**src/rtl/sad_min_tracker.sv**
```systemverilog
// Accumulates per-beat abs-diff rows into candidate SADs and tracks the raster-first minimum and its MV.
// Optional SAD_TRACE_EN exposes a per-candidate debug stream (cand_valid, cand_sad_out, cand_x_out, cand_y_out).
module sad_min_tracker #(
   parameter int PIXEL    = 8,
   parameter int N        = 8,
   parameter int BLK_ROWS = 8,
   parameter int SEARCH_W = 16,
   parameter int SEARCH_H = 16,
   parameter int SAD_W    = 14,
   parameter int MV_W     = 4
) (
   input  logic                 clk,
   input  logic                 rst_n,
   input  logic                 start,
   input  logic [N*PIXEL-1:0]   abs_in,
   input  logic                 abs_valid,
   output logic                 in_ready,
   output logic                 busy,
   output logic                 done,
   output logic [SAD_W-1:0]     best_sad,
   output logic [MV_W-1:0]      best_mv_x,
   output logic [MV_W-1:0]      best_mv_y
`ifdef SAD_TRACE_EN
   ,
   output logic [SAD_W-1:0]     cand_sad_out,
   output logic [MV_W-1:0]      cand_x_out,
   output logic [MV_W-1:0]      cand_y_out,
   output logic                 cand_valid
`endif
);

   localparam int RC_W = (BLK_ROWS > 1) ? $clog2(BLK_ROWS) : 1;

   typedef enum logic [1:0] {IDLE, ACCUM, COMPARE, DONE} state_t;

   state_t            state, state_nxt;
   logic [SAD_W-1:0]  acc;
   logic [SAD_W-1:0]  cand_sad;
   logic [SAD_W-1:0]  row_sum;
   logic [RC_W-1:0]   row_cnt;
   logic [MV_W-1:0]   cand_x;
   logic [MV_W-1:0]   cand_y;
   logic              last_row;
   logic              last_col;
   logic              last_cand;
   logic              beat_ok;

   always_comb begin
      row_sum = '0;
      for (int unsigned i = 0; i < N; i++) begin
         row_sum = row_sum + SAD_W'(abs_in[i*PIXEL +: PIXEL]);
      end
   end

   always_comb begin
      last_row  = (row_cnt == RC_W'(BLK_ROWS - 1));
      last_col  = (cand_x == MV_W'(SEARCH_W - 1));
      last_cand = last_col && (cand_y == MV_W'(SEARCH_H - 1));
      beat_ok   = abs_valid && in_ready;
   end

   always_comb begin
      state_nxt = state;
      in_ready  = 1'b0;
      busy      = 1'b1;
      done      = 1'b0;
      case (state)
         IDLE: begin
            busy = 1'b0;
            if (start) state_nxt = ACCUM;
         end
         ACCUM: begin
            in_ready = 1'b1;
            if (abs_valid && last_row) state_nxt = COMPARE;
         end
         COMPARE: state_nxt = last_cand ? DONE : ACCUM;
         DONE: begin
            done      = 1'b1;
            state_nxt = IDLE;
         end
         default: state_nxt = IDLE;
      endcase
   end

   always_ff @(posedge clk or negedge rst_n) begin
      if (!rst_n) begin
         state     <= IDLE;
         acc       <= '0;
         cand_sad  <= '0;
         row_cnt   <= '0;
         cand_x    <= '0;
         cand_y    <= '0;
         best_sad  <= '1;
         best_mv_x <= '0;
         best_mv_y <= '0;
      end else begin
         state <= state_nxt;
         case (state)
            IDLE: begin
               if (start) begin
                  acc       <= '0;
                  row_cnt   <= '0;
                  cand_x    <= '0;
                  cand_y    <= '0;
                  best_sad  <= '1;
                  best_mv_x <= '0;
                  best_mv_y <= '0;
               end
            end
            ACCUM: begin
               if (beat_ok) begin
                  if (last_row) begin
                     cand_sad <= acc + row_sum;
                     acc      <= '0;
                     row_cnt  <= '0;
                  end else begin
                     acc     <= acc + row_sum;
                     row_cnt <= row_cnt + RC_W'(1);
                  end
               end
            end
            COMPARE: begin
               // strict less-than keeps the earliest raster candidate on ties
               if (cand_sad < best_sad) begin
                  best_sad  <= cand_sad;
                  best_mv_x <= cand_x;
                  best_mv_y <= cand_y;
               end
               if (!last_cand) begin
                  if (last_col) begin
                     cand_x <= '0;
                     cand_y <= cand_y + MV_W'(1);
                  end else begin
                     cand_x <= cand_x + MV_W'(1);
                  end
               end
            end
            default: ;
         endcase
      end
   end

`ifdef SAD_TRACE_EN
   always_comb begin
      cand_valid   = (state == COMPARE);
      cand_sad_out = cand_sad;
      cand_x_out   = cand_x;
      cand_y_out   = cand_y;
   end
`endif

endmodule

```
**config.mk**
```make
export PLATFORM = asap7
export DESIGN_NAME = sad_min_tracker
export DESIGN_NICKNAME = d
export VERILOG_FILES = /design/src/rtl/sad_min_tracker.sv
export SDC_FILE = /design/constraint.sdc
export NUM_CORES = 1
export LEC_CHECK = 0
export ABC_AREA = 1
export BUFFER_PORTS_ARGS = -buffer_cell BUFx2_ASAP7_75t_R
export CORE_UTILIZATION = 50
export CORNER = TC
export DETAILED_ROUTE_END_ITERATION = 12
export GPL_TIMING_DRIVEN = 0
export PLACE_DENSITY_LB_ADDON = 0.2
export SETUP_SLACK_MARGIN = 50.0
export SLEW_MARGIN = 20
export SYNTH_ARGS = -nofsm -noshare
export SYNTH_HDL_FRONTEND = slang
export SYNTH_SLANG_ARGS = --single-unit
```
**constraint.sdc**
```tcl
# times in ps, capacitances in fF
create_clock -name clk -period 581 [get_ports clk]
set_input_delay 87.15 -clock clk [delete_from_list [all_inputs] [get_ports clk]]
set_output_delay 87.15 -clock clk [all_outputs]
set_load 5 [all_outputs]
```
==> qor.txt, run 1 <==
Synth cell types = 38
Vias = 5069
Share of cells above drive strength 1 = 30.0%
Critical Path Most Common Cell = FAx1
CP Class = flop to flop
Die Wd = 14.4 um
Setup violators final = 0
Flop-to-flop setup slack = 2 ps
Sequential fraction of the synthesis area = 30.8%
Dpl hpwl = 1.12 mm
Worst r2r src = acc[3]
DR WL/cell = 1.50 um
CP peak stage delay = 72 ps
Max Freq = 1.73 GHz
Critical path endpoint category = flop
IO Pins = 93
# clock sinks = 63
Clock tree from TritonCTS = built
Mapped Cells = 599
Antenna diodes = 0
Wire length on M4 = 127 um
Largest family of logic cells by synthesized area = simple AND/OR/NAND/NOR gates
Clk root buf = BUFx4
Post-Place Cell Area = 89.8 sq um
Routed wl M3 = 676 um
Data arrival, critical path = 621 ps
Warnings, synthesis = 1
RePlAce Congestion = 0.558
DRT Pass-1 Iters = 2
Normalized max-slew margin = 29.0%
Row Count = 45
Max_cap viols = 0
Post-route ant nets = 0
Total track usage = 8.27%
CP max FO = 3
Crit share post-route = 99.6%
Clock Latency Late Sink = 62 ps
Synth area leader = DFFASRHQNx1
Area contributors post-synth = DFFASRHQNx1, FAx1, INVx1
Initial Util = 51.5%
Simple-gate share of the synthesized area = 23.0%
Adder and majority cell fraction of the synthesized area = 15.0%
Die ar. = 209 sq um
XOR/XNOR share of the synthesized area = 4.80%
Startpoint Class = flop
Vias in the first global route = 5309
Clock transition at the registers of the reported paths = 20 ps
Required time worst endpoint = 624 ps
Top_reg_cell synth = DFFASRHQNx1
Remaining Overflow, GRT = 0
Synth top area share = 30.8%
Reg2Reg Depth = 16
Slowest-stage cell, CP = DFFASRHQNx1
Top-count cell post-synth = INVx1
Fin crit period = 579 ps
Slew Viols, Final = 0
Drt total wl = 1.31 mm
FF-to-FF End = acc[12]
Dpl ws = -92.1 ps
Area Overhead vs Synth = 19.6%
Yosys reg bits = 63
Clock buffer depth = 2
WL M2 = 454 um
Compound-Gate Fraction of Synth Area = 15.2%
First-pass GRT wire length = 2.29 mm
Nets = 902
Buffers on Ports = 92
Core Area = 150 sq um
Avg Inst Size Synth = 0.129 sq um
Final Non-Filler Cells = 873
Synth Cell Area = 77.4 sq um
Final setup TNS = 0 ps
Slew @ Worst Pin = 227 ps
Final instance area = 92.7 sq um
Top cells by count, synth = INVx1, DFFASRHQNx1, NAND2x1
Crit-path cells = FAx1 > FAx1 > INVx1 > FAx1 > INVx1 > FAx1 > INVx1 > FAx1 > INVx1 > AO21x1 > AO21x2 > AO21x1 > AO21x1 > NAND2x1 > XOR2x2 > OAI21x1
H-tree depth = 3
Layout Skew = 3.80 ps
Placed cells = 843
Worst setup margin = 2.40 ps
Post-synth ARST share = 100%
Run status = finished, final reports clean
Hold Crit Class = primary input to async pin
RSZ-0062 raised after global routing = yes
Starting DRT DRC Count = 100
Vias/cell = 5.81
Drc violations = 0
Final Hold Vio Count = 0
Hold-fix buffers, CTS = 0
Largest net degree at the start of global routing = 64
Total CTS buffers = 9
Die Y = 14.4 um
-- metrics by stage --
| stage | hold WS, ps | util (%) |
|---|---|---|
| after global routing | 60.0 | 61.7 |
| after global placement | 61.9 | 59.7 |
| after CTS | 58.3 | 61.4 |
| after floorplan | 59.3 | - |
| after detailed placement | 63.2 | 59.7 |
| final | 45.4 | 61.7 |
-- flip-flops by register name (all words and copies together), names as in the netlist, 3 cells and up --
signal / flops
acc: 14
best_sad: 14
cand_sad: 14
best_mv_x: 4
best_mv_y: 4
cand_x: 4
cand_y: 4
row_cnt: 3
-- cell families (layout without fill, tap and decap cells) --
kind of cell | Yosys count | count (layout)
and+or+nand+nor | 182 | 182
buffers and inverters | 166 | 288
AOI/OAI and AO/OA | 106 | 106
DFF | 63 | 63
adders and majority gates | 58 | 58
xor gates and xnor gates | 23 | 23
other | 1 | 63
-- cells in the final DEF, fill, tap and decap left out, types with 16 or more instances in the layout --
cell type and count:
AND3x1 20, AO21x1 30, AOI21x1 16, BUFx2 97, BUFx3 19, DFFASRHQNx1 63, FAx1 55, INVx1 124
INVx2 19, NAND2x1 63, NAND2x2 24, NOR2x1 50, OAI21x1 37, TIEHIx1 63, XOR2x2 17
-- routing by layer --
metal  GRT usage, %  part of all wire [%]
M7                0                     0
M6                0                     0
M5             2.95                   4.1
M4             2.81                   9.7
M3             17.4                    52
M2             17.2                    35
-- worst max-delay path by stage --
stage,startpoint,end
after floorplan,abs_in[26],acc[12]
after global placement,abs_in[4],acc[12]
after detailed placement,abs_in[4],acc[12]
after CTS,acc[3],acc[12]
after global routing,acc[3],acc[12]
final,acc[3],acc[12]
-- critical path, delay by kind of cell (launching register included) --
| family | cells | cell delay [ps] |
|---|---|---|
| adders and majority gates | 5 | 249 |
| AOI/OAI and AO/OA | 5 | 110 |
| buffers and inverters | 4 | 83 |
| DFF | 1 | 72 |
| xor gates and xnor gates | 1 | 31 |
| and+or+nand+nor | 1 | 12 |
-- cell type report --
| class | instances | area (sq um) |
|---|---|---|
| plain buffers | 16 | 1.68 |
| clock buffers | 12 | 1.34 |
| clock inverters | 3 | 0.219 |
| fillers | 783 | 57.6 |
| inverters | 150 | 7.16 |
| multi-input cells | 369 | 45.0 |
| flip-flops and latches | 63 | 23.9 |
| well taps | 90 | 2.62 |
| tie cells | 63 | 2.76 |
| repair buffers | 107 | 8.03 |
-- what timing repair did --
item | 4_1_cts | 5_1_grt
resized for setup | 1 | 1
setup buffers | 10 | 5
setup endpoints to repair | 16 | 18
pin swaps | 20 | 10
Power of run 1 is not shown: default switching activity piles up to over one toggle a cycle in this logic, so the estimate is an artifact.
==> inputs of run 2 (changes only) <==
--- a/config.mk
+++ b/config.mk
@@ -12,7 +12,7 @@
 export DETAILED_ROUTE_END_ITERATION = 12
 export GPL_TIMING_DRIVEN = 0
 export PLACE_DENSITY_LB_ADDON = 0.2
-export SETUP_SLACK_MARGIN = 50.0
+export SETUP_SLACK_MARGIN = 40.0
 export SLEW_MARGIN = 20
 export SYNTH_ARGS = -nofsm -noshare
 export SYNTH_HDL_FRONTEND = slang
==> run 2 against run 1 <==
Maximum frequency rose by 0.85%. Count of clock-buffer cells in the layout up 1. Sequential share of layout area fell by 0.13 points. Cell area rose by 0.49%. Register-to-register slack improved by 5 ps. Cell count increased by 0.23%. Critical path depth unchanged. Clock skew increased by 0.15 ps. Largest cell class unchanged.
==> qor.txt, run 2 (same netlist as run 1, synthesis figures left out) <==
Total CTS buffers = 9 (unchanged)
Slew @ Worst Pin = 215 ps (-11.9 ps)
Biggest registers after layout = acc x14, best_sad x14, cand_sad x14
Area Overhead vs Synth = 20.2%
Final Hold Vio Count = 0 (unchanged)
Run status = finished, final reports clean
Drt total wl = 1.31 mm (-0.38%)
Antenna diodes = 0 (unchanged)
H-tree depth = 3 (unchanged)
CP Buf/Inv Count = 4 (unchanged)
Normalized max-slew margin = 32.7% (+3.7 points)
Data arrival, critical path = 617 ps (-4 ps)
Clk root buf = BUFx4
Core Area = 150 sq um (unchanged)
Clock tree from TritonCTS = built
Critical path's top delay family = adder cells
Starting DRT DRC Count = 69 (-31%)
Clock Latency Late Sink = 63 ps (about the same)
Max Freq = 1.74 GHz (+0.85%)
# clock sinks = 63 (unchanged)
Slowest-stage cell, CP = DFFASRHQNx1
CP max FO = 3 (unchanged)
Startpoint Class = flop
Initial Util = 51.5% (unchanged)
Die ar. = 209 sq um (unchanged)
Buffers on Ports = 92 (unchanged)
Clock buffer depth = 2 (unchanged)
Drc violations = 0 (unchanged)
First-pass GRT wire length = 2.28 mm (-0.48%)
Fin crit period = 574 ps (-4.86 ps)
Die Wd = 14.4 um (unchanged)
Reg2Reg Depth = 16 (unchanged)
RePlAce Congestion = 0.558 (about the same)
Most frequent cells in the layout = INVx1, BUFx2, NAND2x1, DFFASRHQNx1, TIEHIx1
CP Class = flop to flop
DRT Pass-1 Iters = 3 (+1)
Largest net degree at the start of global routing = 64 (unchanged)
Nets = 903 (+0.11%)
Multi-input gate area = 45.0 sq um (about the same)
Vias = 5119 (+0.99%)
Flop-to-flop setup slack = 7 ps (+5 ps)
Layout Skew = 3.95 ps (+0.153 ps)
Clock transition at the registers of the reported paths = 21 ps (about the same)
Crit share post-route = 98.8% (-0.84 points)
Max_cap viols = 0 (unchanged)
Filler cells = 799 (+2.0%)
Crit-path cells = FAx1 > FAx1 > INVx1 > FAx1 > INVx1 > FAx1 > INVx1 > FAx1 > INVx1 > AO21x1 > AO21x2 > AO21x1 > AO21x1 > NAND2x1 > XOR2x2 > OAI21x1
Vias in the first global route = 5236 (-1.4%)
Slew Viols, Final = 0 (unchanged)
Final instance area = 93.1 sq um (+0.49%)
Setup violators final = 0 (unchanged)
IO Pins = 93 (unchanged)
Remaining Overflow, GRT = 0 (unchanged)
Worst r2r src = acc[3]
RSZ-0062 raised after global routing = yes
Critical Path Most Common Cell = FAx1
Hold Crit Class = primary input to async pin
Die Y = 14.4 um (unchanged)
Dpl hpwl = 1.11 mm (-1.2%)
CP peak stage delay = 72 ps (about the same)
DR WL/cell = 1.49 um (-0.61%)
Share of cells above drive strength 1 = 30.1% (+0.051 points)
Required time worst endpoint = 624 ps (about the same)
Vias/cell = 5.85 (+0.76%)
Post-Place Cell Area = 89.8 sq um (unchanged)
Critical path endpoint category = flop
Fin util = 62.0% (+0.30 points)
Commonest non-fill, non-tap cell in the layout = INVx1
Post-route ant nets = 0 (unchanged)
Total track usage = 8.26% (about the same)
Final setup TNS = 0 ps (unchanged)
FF-to-FF End = acc[12]
Sequential cell area = 23.9 sq um (unchanged)
Row Count = 45 (unchanged)
==> run 2: what timing repair did <==
item / 4_1_cts / 5_1_grt
hold buffers: 0 / 0
setup buffers: 11 / 5
setup endpoints to repair: 14 / 20
gates resized for setup: 1 / 0
pin swaps: 21 / 21
==> run 2: worst max-delay path by stage <==
stage / from / end / slack [ps] / cells past startpoint
floorplan: abs_in[26] / acc[12] / -28 / 15
global placement: abs_in[4] / acc[12] / -80 / 14
detailed placement: abs_in[4] / acc[12] / -93 / 14
CTS: acc[3] / acc[12] / -12 / 16
global route: acc[3] / acc[12] / -32 / 16
finish: acc[3] / acc[12] / 7 / 16
==> run 2: per-stage QoR <==
step                hold WS [ps]  std cells  setup WS [ps]
floorplan                   59.3        661          -27.9
global placement            61.8        843          -79.9
detailed placement          62.6        843          -92.8
CTS                         58.9        870          -12.1
global route                58.5        875          -31.9
finish                      51.1        875           7.26
==> run 2: metal layers <==
| layer | part of all wire [%] | wire length (um) | vias to the layer above | track usage [%] |
|---|---|---|---|---|
| M1 | - | - | 1989 | - |
| M2 | 36 | 467 | 2849 | 17.5 |
| M3 | 51 | 672 | 239 | 17.4 |
| M4 | 9.0 | 117 | 42 | 2.89 |
| M5 | 3.7 | 48 | 0 | 2.65 |
| M6 | 0 | 0 | 0 | 0 |
| M7 | 0 | 0 | - | 0 |
==> run 2: layout make-up <==
class / count / area share, %
multi-input cells: 369 / 48.3
flip-flops and latches: 63 / 25.6
repair buffers: 108 / 8.72
inverters: 150 / 7.69
tie cells: 63 / 2.96
well taps: 90 / 2.82
clock buffers: 13 / 1.80
plain buffers: 16 / 1.80
clock inverters: 3 / 0.282
Power of run 2 is left out for the same reason.
